<file path="src/rtl/fp_exec_pipe_ctrl_pkg.sv">
// Shared types for the FP execution-stage control pipeline.
// Holds stage-register layout and the wrap-around flush-range check.
package fp_exec_pipe_ctrl_pkg;

    localparam int unsigned FP_EXEC_LATENCY = 4;
    localparam int unsigned AL_INDEX_WIDTH  = 6;
    localparam int unsigned PREG_WIDTH      = 7;

    typedef logic [AL_INDEX_WIDTH-1:0] ALIndex;
    typedef logic [PREG_WIDTH-1:0]     PRegNum;

    typedef struct packed {
        logic   valid;
        ALIndex tag;
        PRegNum dst;
        logic   writesReg;
    } FPExecCtrlStage;

    // Tags wrap, so distances from head are compared modulo 2^AL_INDEX_WIDTH.
    function automatic logic IsInFlushRange(ALIndex t, ALIndex head, ALIndex tail);
        ALIndex off;
        ALIndex len;
        off = t - head;
        len = tail - head;
        return off < len;
    endfunction

endpackage

</file>
<file path="src/rtl/fp_exec_pipe_ctrl_lane.sv">
// One FP lane: shift chain of stage registers with kill filtering,
// wakeup/writeback taps and a live-op counter.
module fp_exec_lane_ctrl
    import fp_exec_pipe_ctrl_pkg::*;
#(
    parameter int unsigned LATENCY = FP_EXEC_LATENCY,
    parameter int unsigned CNT_W   = $clog2(LATENCY + 1)
) (
    input  logic             clk,
    input  logic             rst,
    input  logic             stall,
    input  logic             flush,
    input  logic             flushAll,
    input  ALIndex           flushHead,
    input  ALIndex           flushTail,
    input  logic             inValid,
    input  ALIndex           inTag,
    input  PRegNum           inDst,
    input  logic             inWritesReg,
    output logic             wakeupValid,
    output PRegNum           wakeupDst,
    output logic             wbValid,
    output ALIndex           wbTag,
    output PRegNum           wbDst,
    output logic             wbWritesReg,
    output logic [CNT_W-1:0] inFlight
);

    localparam int unsigned WK = LATENCY - 2;
    localparam int unsigned WB = LATENCY - 1;

    FPExecCtrlStage   stage_q [LATENCY];
    FPExecCtrlStage   stage_d [LATENCY];
    logic [CNT_W-1:0] inFlight_q;
    logic [CNT_W-1:0] inFlight_d;
    logic             killIn;

    always_comb begin
        for (int unsigned i = 0; i < LATENCY; i++) begin
            stage_d[i] = stage_q[i];
            if (flushAll || (flush && IsInFlushRange(stage_q[i].tag, flushHead, flushTail))) begin
                stage_d[i].valid = 1'b0;
            end
        end
        killIn = flushAll || (flush && IsInFlushRange(inTag, flushHead, flushTail));
        // The last stage is overwritten on advance, so a retiring op is never re-checked.
        if (!stall) begin
            for (int unsigned i = LATENCY - 1; i > 0; i--) begin
                stage_d[i] = stage_d[i-1];
            end
            stage_d[0] = '{valid: inValid && !killIn, tag: inTag, dst: inDst, writesReg: inWritesReg};
        end
        inFlight_d = '0;
        for (int unsigned i = 0; i < LATENCY; i++) begin
            inFlight_d = inFlight_d + CNT_W'(stage_d[i].valid);
        end
    end

    always_ff @(posedge clk or posedge rst) begin
        if (rst) begin
            for (int unsigned i = 0; i < LATENCY; i++) begin
                stage_q[i] <= '0;
            end
            inFlight_q <= '0;
        end else begin
            for (int unsigned i = 0; i < LATENCY; i++) begin
                stage_q[i] <= stage_d[i];
            end
            inFlight_q <= inFlight_d;
        end
    end

    assign wakeupValid = stage_q[WK].valid && stage_q[WK].writesReg;
    assign wakeupDst   = stage_q[WK].valid ? stage_q[WK].dst : '0;
    assign wbValid     = stage_q[WB].valid;
    assign wbTag       = stage_q[WB].valid ? stage_q[WB].tag : '0;
    assign wbDst       = stage_q[WB].valid ? stage_q[WB].dst : '0;
    assign wbWritesReg = stage_q[WB].valid && stage_q[WB].writesReg;
    assign inFlight    = inFlight_q;

endmodule

</file>
<file path="src/rtl/fp_exec_pipe_ctrl.sv">
// FP execution-stage control pipeline: one independent control chain per
// FP issue lane, shadowing the fixed-latency datapath.
module fp_exec_pipe_ctrl #(
    parameter int unsigned FP_ISSUE_WIDTH  = 2,
    parameter int unsigned FP_EXEC_LATENCY = fp_exec_pipe_ctrl_pkg::FP_EXEC_LATENCY,
    parameter int unsigned AL_INDEX_WIDTH  = fp_exec_pipe_ctrl_pkg::AL_INDEX_WIDTH,
    parameter int unsigned PREG_WIDTH      = fp_exec_pipe_ctrl_pkg::PREG_WIDTH
) (
    input  logic                                                         clk,
    input  logic                                                         rst,
    input  logic                                                         stall,
    input  logic [FP_ISSUE_WIDTH-1:0]                                    inValid,
    input  logic [FP_ISSUE_WIDTH-1:0][AL_INDEX_WIDTH-1:0]                inTag,
    input  logic [FP_ISSUE_WIDTH-1:0][PREG_WIDTH-1:0]                    inDst,
    input  logic [FP_ISSUE_WIDTH-1:0]                                    inWritesReg,
    input  logic                                                         flush,
    input  logic                                                         flushAll,
    input  logic [AL_INDEX_WIDTH-1:0]                                    flushHead,
    input  logic [AL_INDEX_WIDTH-1:0]                                    flushTail,
    output logic [FP_ISSUE_WIDTH-1:0]                                    wakeupValid,
    output logic [FP_ISSUE_WIDTH-1:0][PREG_WIDTH-1:0]                    wakeupDst,
    output logic [FP_ISSUE_WIDTH-1:0]                                    wbValid,
    output logic [FP_ISSUE_WIDTH-1:0][AL_INDEX_WIDTH-1:0]                wbTag,
    output logic [FP_ISSUE_WIDTH-1:0][PREG_WIDTH-1:0]                    wbDst,
    output logic [FP_ISSUE_WIDTH-1:0]                                    wbWritesReg,
    output logic [FP_ISSUE_WIDTH-1:0][$clog2(FP_EXEC_LATENCY+1)-1:0]     inFlight
);

    for (genvar l = 0; l < FP_ISSUE_WIDTH; l++) begin : g_lane
        fp_exec_lane_ctrl #(
            .LATENCY (FP_EXEC_LATENCY)
        ) u_lane (
            .clk         (clk),
            .rst         (rst),
            .stall       (stall),
            .flush       (flush),
            .flushAll    (flushAll),
            .flushHead   (flushHead),
            .flushTail   (flushTail),
            .inValid     (inValid[l]),
            .inTag       (inTag[l]),
            .inDst       (inDst[l]),
            .inWritesReg (inWritesReg[l]),
            .wakeupValid (wakeupValid[l]),
            .wakeupDst   (wakeupDst[l]),
            .wbValid     (wbValid[l]),
            .wbTag       (wbTag[l]),
            .wbDst       (wbDst[l]),
            .wbWritesReg (wbWritesReg[l]),
            .inFlight    (inFlight[l])
        );
    end

endmodule

</file>
<file path="config.mk">
export PLATFORM = ihp-sg13g2
export DESIGN_NAME = fp_exec_pipe_ctrl
export DESIGN_NICKNAME = d
export VERILOG_FILES = /design/src/rtl/fp_exec_pipe_ctrl_pkg.sv /design/src/rtl/fp_exec_pipe_ctrl_lane.sv /design/src/rtl/fp_exec_pipe_ctrl.sv
export SDC_FILE = /design/constraint.sdc
export NUM_CORES = 1
export LEC_CHECK = 0
export BUFFER_PORTS_ARGS = -buffer_cell sg13g2_buf_2
export CORE_ASPECT_RATIO = 0.9
export CORE_MARGIN = 20
export CORE_UTILIZATION = 54
export DETAILED_ROUTE_END_ITERATION = 8
export PLACE_DENSITY = 0.78
export SLEW_MARGIN = 20
export SYNTH_ARGS = -nofsm -noshare
export SYNTH_HDL_FRONTEND = slang
export SYNTH_SLANG_ARGS = --single-unit
export TNS_END_PERCENT = 20
</file>
<file path="constraint.sdc">
create_clock -name clk -period 2.3 [get_ports clk]
set_input_delay 0.115 -clock clk [delete_from_list [all_inputs] [get_ports clk]]
set_output_delay 0.115 -clock clk [all_outputs]
set_load 0.03 [all_outputs]
</file>
==> results.md <==
- The via count of the first global-routing pass is 7,880.
- The final reports fail on max-fanout violations.
- In the routed design, unresolved DRC markers number 0.
- The per-instance average area after synthesis is 15.8 um^2.
- In this run the cell area of the synthesized design comes to 15,600 um^2.
- The number of antenna violations at the first check in global routing came to 0.
- The kind of cell with the highest combined delay along the critical path is simple AND/OR/NAND/NOR gates.
- Summed over all cells, the static leakage comes to 0.759 uW.
- The count of antenna-violating nets left after detailed routing is 0.
- The cell with the largest stage delay on the worst path is sg13g2_dfrbpq_1.
- The largest area contributor in the synthesized netlist is sg13g2_dfrbpq_1.
- The run finished, with violations left.
- In the global route stage, overall resource usage came out at 9.73%.
- Counting I/O delays and the setup requirement, the final critical path takes 2150 ps.
- The clock passes through at most 3 buffers.
- The prevailing post-synth register cell is sg13g2_dfrbpq_1.
- The starting utilization of the core area is 55.0%.
- The well tap count is 0.
- The max-fanout violation count is 1.
- The worst pin sits at a relative slew slack of 83.3%.
- The die width is 219 um.
- The antenna diode count is 0.
- Of the total synthesized cell area, the portion taken by AND, OR, NAND and NOR gates is 18.9%.
- The number of setup violations in the final report is 0.
- Sorting the synthesized cells by area gives the leading types as sg13g2_dfrbpq_1 (39%), sg13g2_mux2_1 (12%), sg13g2_xnor2_1 (5.5%).
- Entering global routing, the biggest net connects 17 pins.
- The main combinational cell family by area after synthesis is simple AND/OR/NAND/NOR gates.
- STA classifies the critical path endpoint as a flip-flop.
- The highest fanout seen on the critical path is 8.
- The latest clock arrival within the worst-skew pair is 380 ps.
- For the worst setup path, the data arrival time is 2370 ps.
- The share of post-route cells with drive strength above 1 is 13.8%.
- The number of hold violations in the final report is 0.
- The synthesized netlist devotes 7.52% of its cell area to XOR and XNOR gates.
- The floorplan has 42 rows.
- The wire length per cell after detailed routing is 26.5 um.
- The number of register bits inferred by synthesis is 126.
- After synthesis, flip-flops and latches occupy 39.5% of the total area.
- The die covers 44,200 um^2.
- Counting every net in the synthesized netlist gives 1,039.
- TritonCTS built the clock tree.
- The required arrival time at the worst endpoint is 2530 ps.
- The clock tree synthesis step divided the H-tree into 5 levels.
- The routed length on Metal3 is 14,100 um.
- The vertical die dimension is 201 um.
- The number of gates resized after CTS was 0.
- The share of the synthesized area in compound gates (AO/OA/AOI/OAI) is 14.7%.
- The worst hold path class is in -> async.
- After layout, the design draws a total of 7850 uW.
- The final layout contains routed wiring with a total length of 31,900 um.
- The delay contributed by the slowest stage of the critical path is 260 ps.
- The ratio of total power to cell area is 420 nW/um^2.
- The routability-driven placement congestion ratio is 0.498.
- The quantity of I/O buffers inserted on ports is 98.
- The portion of netlist area occupied by mux cells is 13.7%.
- Counting distinct cell types in the post-synthesis netlist gives 32.
- The yosys synthesis warning count is 1.
- In the post-synthesis netlist, the cell with the most instances is sg13g2_dfrbpq_1.
- The TritonCTS buffer count is 49.
- For this design, the sink count on the clock tree is 126.
- Ranked by instance count, the synthesized netlist is headed by sg13g2_dfrbpq_1 (126), sg13g2_mux2_1 (103), sg13g2_o21ai_1 (92).
- The overflow left after global routing is 0.
- The portion of the clock cycle consumed by the worst path in the final layout is 93.4%.
- Among the stages of the critical path, the cell type that occurs most often is sg13g2_a221oi_1.
- Timing would allow up to 0.465 GHz.
- Walking the worst path, the cells encountered are nor2_1 -> a21o_1 -> a221oi_1 -> or3_1 -> and3_1 -> or2_1 -> a221oi_1 -> nor4_1 -> or2_1 -> nand3_1 -> a21o_1 -> a221oi_1.
- The worst setup path is of the reg -> reg kind.
- For the pin with the worst max-slew slack, the measured transition is 418 ps.
- Hold timing on the final database bottoms out at a slack of 27.0 ps.
- Dividing the detail-routed via count by the number of cells gives 6.46.
- The final setup skew is 25.8 ps.
- The tool flagged a number of max-cap violations equal to 0.
- The startpoint type of the worst setup path is a flip-flop.
- For the final routed database, the setup TNS stands at 0 ps.
- The first detailed-routing pass ran for 5 iterations.
- The root buffer cell is sg13g2_buf_8.
- The number of violations reported at the end of detailed-routing iteration 0 is 367.
- The synthesized instance count is 992.
- At the end of the flow, the number of nets in the layout was 1,249.
- The detailed placer's ending HPWL is 24,600 um.
- Routed signal wires occupy layers up through Metal5.
- The top-level port count is 99.
- The count of final max-slew check failures is 0.
- In this run the standard cell core region covers 28,400 um^2.
- The number of setup buffers added after CTS is 0.
- After synthesis, the largest area contributor takes up 39.5% of total cell area.
- Setup repair after global routing left no endpoint under its margin.
- Across the VDD grid, the largest voltage drop is 4.85 mV.
- The critical path contains buffers and inverters numbering 0 combined.
- The synthesis-to-finish area growth is 19.5%.
- The total vias in the final route is 7,761.
- For this block, wires on Metal2 add up to 16,600 um.
- After detailed routing, the Metal4 layer carries 1110 um of wire.
- The final standard cell utilization of the core is 65.7%.
- After clock tree synthesis, the clock-pin slew on the worst setup and hold paths is 20 ps.
- The first-pass GRT wire length is 50,600 um.
sequential cells by signal, indices dropped and copies added (netlist names):
signal and flops:
g_lane.u_lane.inFlight 6, g_lane.u_lane.wbValid 2, g_lane.u_lane.stage_q 118
where the power goes:
group	switching, uW	internal (uW)
Sequential	196	3360
Combinational	741	670
Clock	820	2060
through the flow:
| stage | area (um^2) | std cells | setup slack [ps] |
|---|---|---|---|
| 2_1_floorplan | 15600 | 992 | 292 |
| 3_3_place_gp | 16700 | 1122 | 110 |
| 3_5_place_dp | 16700 | 1122 | 31.6 |
| 4_1_cts | 18700 | 1202 | 183 |
| 5_1_grt | 18700 | 1202 | 44.4 |
| 6_report | 18700 | 1202 | 151 |
cell usage in the layout, fill, tap and decap left out, types with 2 or more instances in the layout:
cell type               n
sg13g2_nor2b_1         38
sg13g2_a22oi_1         15
sg13g2_and4_1           3
sg13g2_nand2b_1        41
sg13g2_or2_1            9
sg13g2_a221oi_1        24
sg13g2_dlygate4sd3_1   29
sg13g2_dfrbpq_1       126
sg13g2_or4_1            2
sg13g2_nand2_1         65
sg13g2_nand4_1          9
sg13g2_buf_16          16
sg13g2_nand3_1         18
sg13g2_mux2_1         103
sg13g2_a21oi_1         64
sg13g2_nor4_2           3
sg13g2_nor2_1          51
sg13g2_buf_8           34
sg13g2_nor4_1           3
sg13g2_buf_1          107
sg13g2_a21o_1          29
sg13g2_xnor2_1         59
sg13g2_mux4_1           7
sg13g2_nor3_1          20
sg13g2_o21ai_1         92
sg13g2_inv_1           31
sg13g2_xor2_1          22
sg13g2_and2_1          57
sg13g2_or3_1            4
sg13g2_and3_1           8
sg13g2_buf_2          108
final timing paths:
| path | start | endpoint | slack (ps) | cells after the start |
|---|---|---|---|---|
| worst max-delay path | g_lane[0].u_lane.stage_q[38] | g_lane[0].u_lane.inFlight[1] | 150 | 12 |
| worst min-delay path | rst | g_lane[0].u_lane.stage_q[48] | 30 | 2 |
| worst max register to register | g_lane[0].u_lane.stage_q[38] | g_lane[0].u_lane.inFlight[1] | 150 | 12 |
| worst min register to register | g_lane[0].u_lane.stage_q[51] | g_lane[0].u_lane.stage_q[36] | 310 | 1 |
| max in group asynchronous | rst | g_lane[1].u_lane.stage_q[49] | 1540 | 5 |
| min in group clk | flushAll | g_lane[0].u_lane.stage_q[29] | 30 | 3 |
cells by family after synthesis:
logic type	Yosys count
mux	110
buf+inv	117
simple gates	334
flops	126
xor+xnor	81
compound gates	224
layer usage:
layer   global-route usage (%)  vias to the layer above
Metal5                       0                        -
Metal4                       0                        4
Metal3                    15.5                      208
Metal2                    24.5                     3589
Metal1                       -                     3960
worst register-to-register path: cells and delay by family (launching register included):
| kind | cells | stage delay (ps) |
|---|---|---|
| flops | 1 | 260 |
| simple gates | 7 | 960 |
| compound gates | 5 | 800 |
timing repair:
action,in CTS,in global routing
setup endpoints to repair,0,0
endpoints found under the hold margin,29,0
hold buffers,29,0
layout make-up:
type                            count  area, um^2
Inverter                           30         165
Clock buffer                       49        1500
Clock inverter                      2        10.9
Sequential cell                   126        6170
Multi-Input combinational cell    749        8570
Timing Repair Buffer              246        2270
Fill cell                        1342        9740
(Power assumes the default switching activity.)
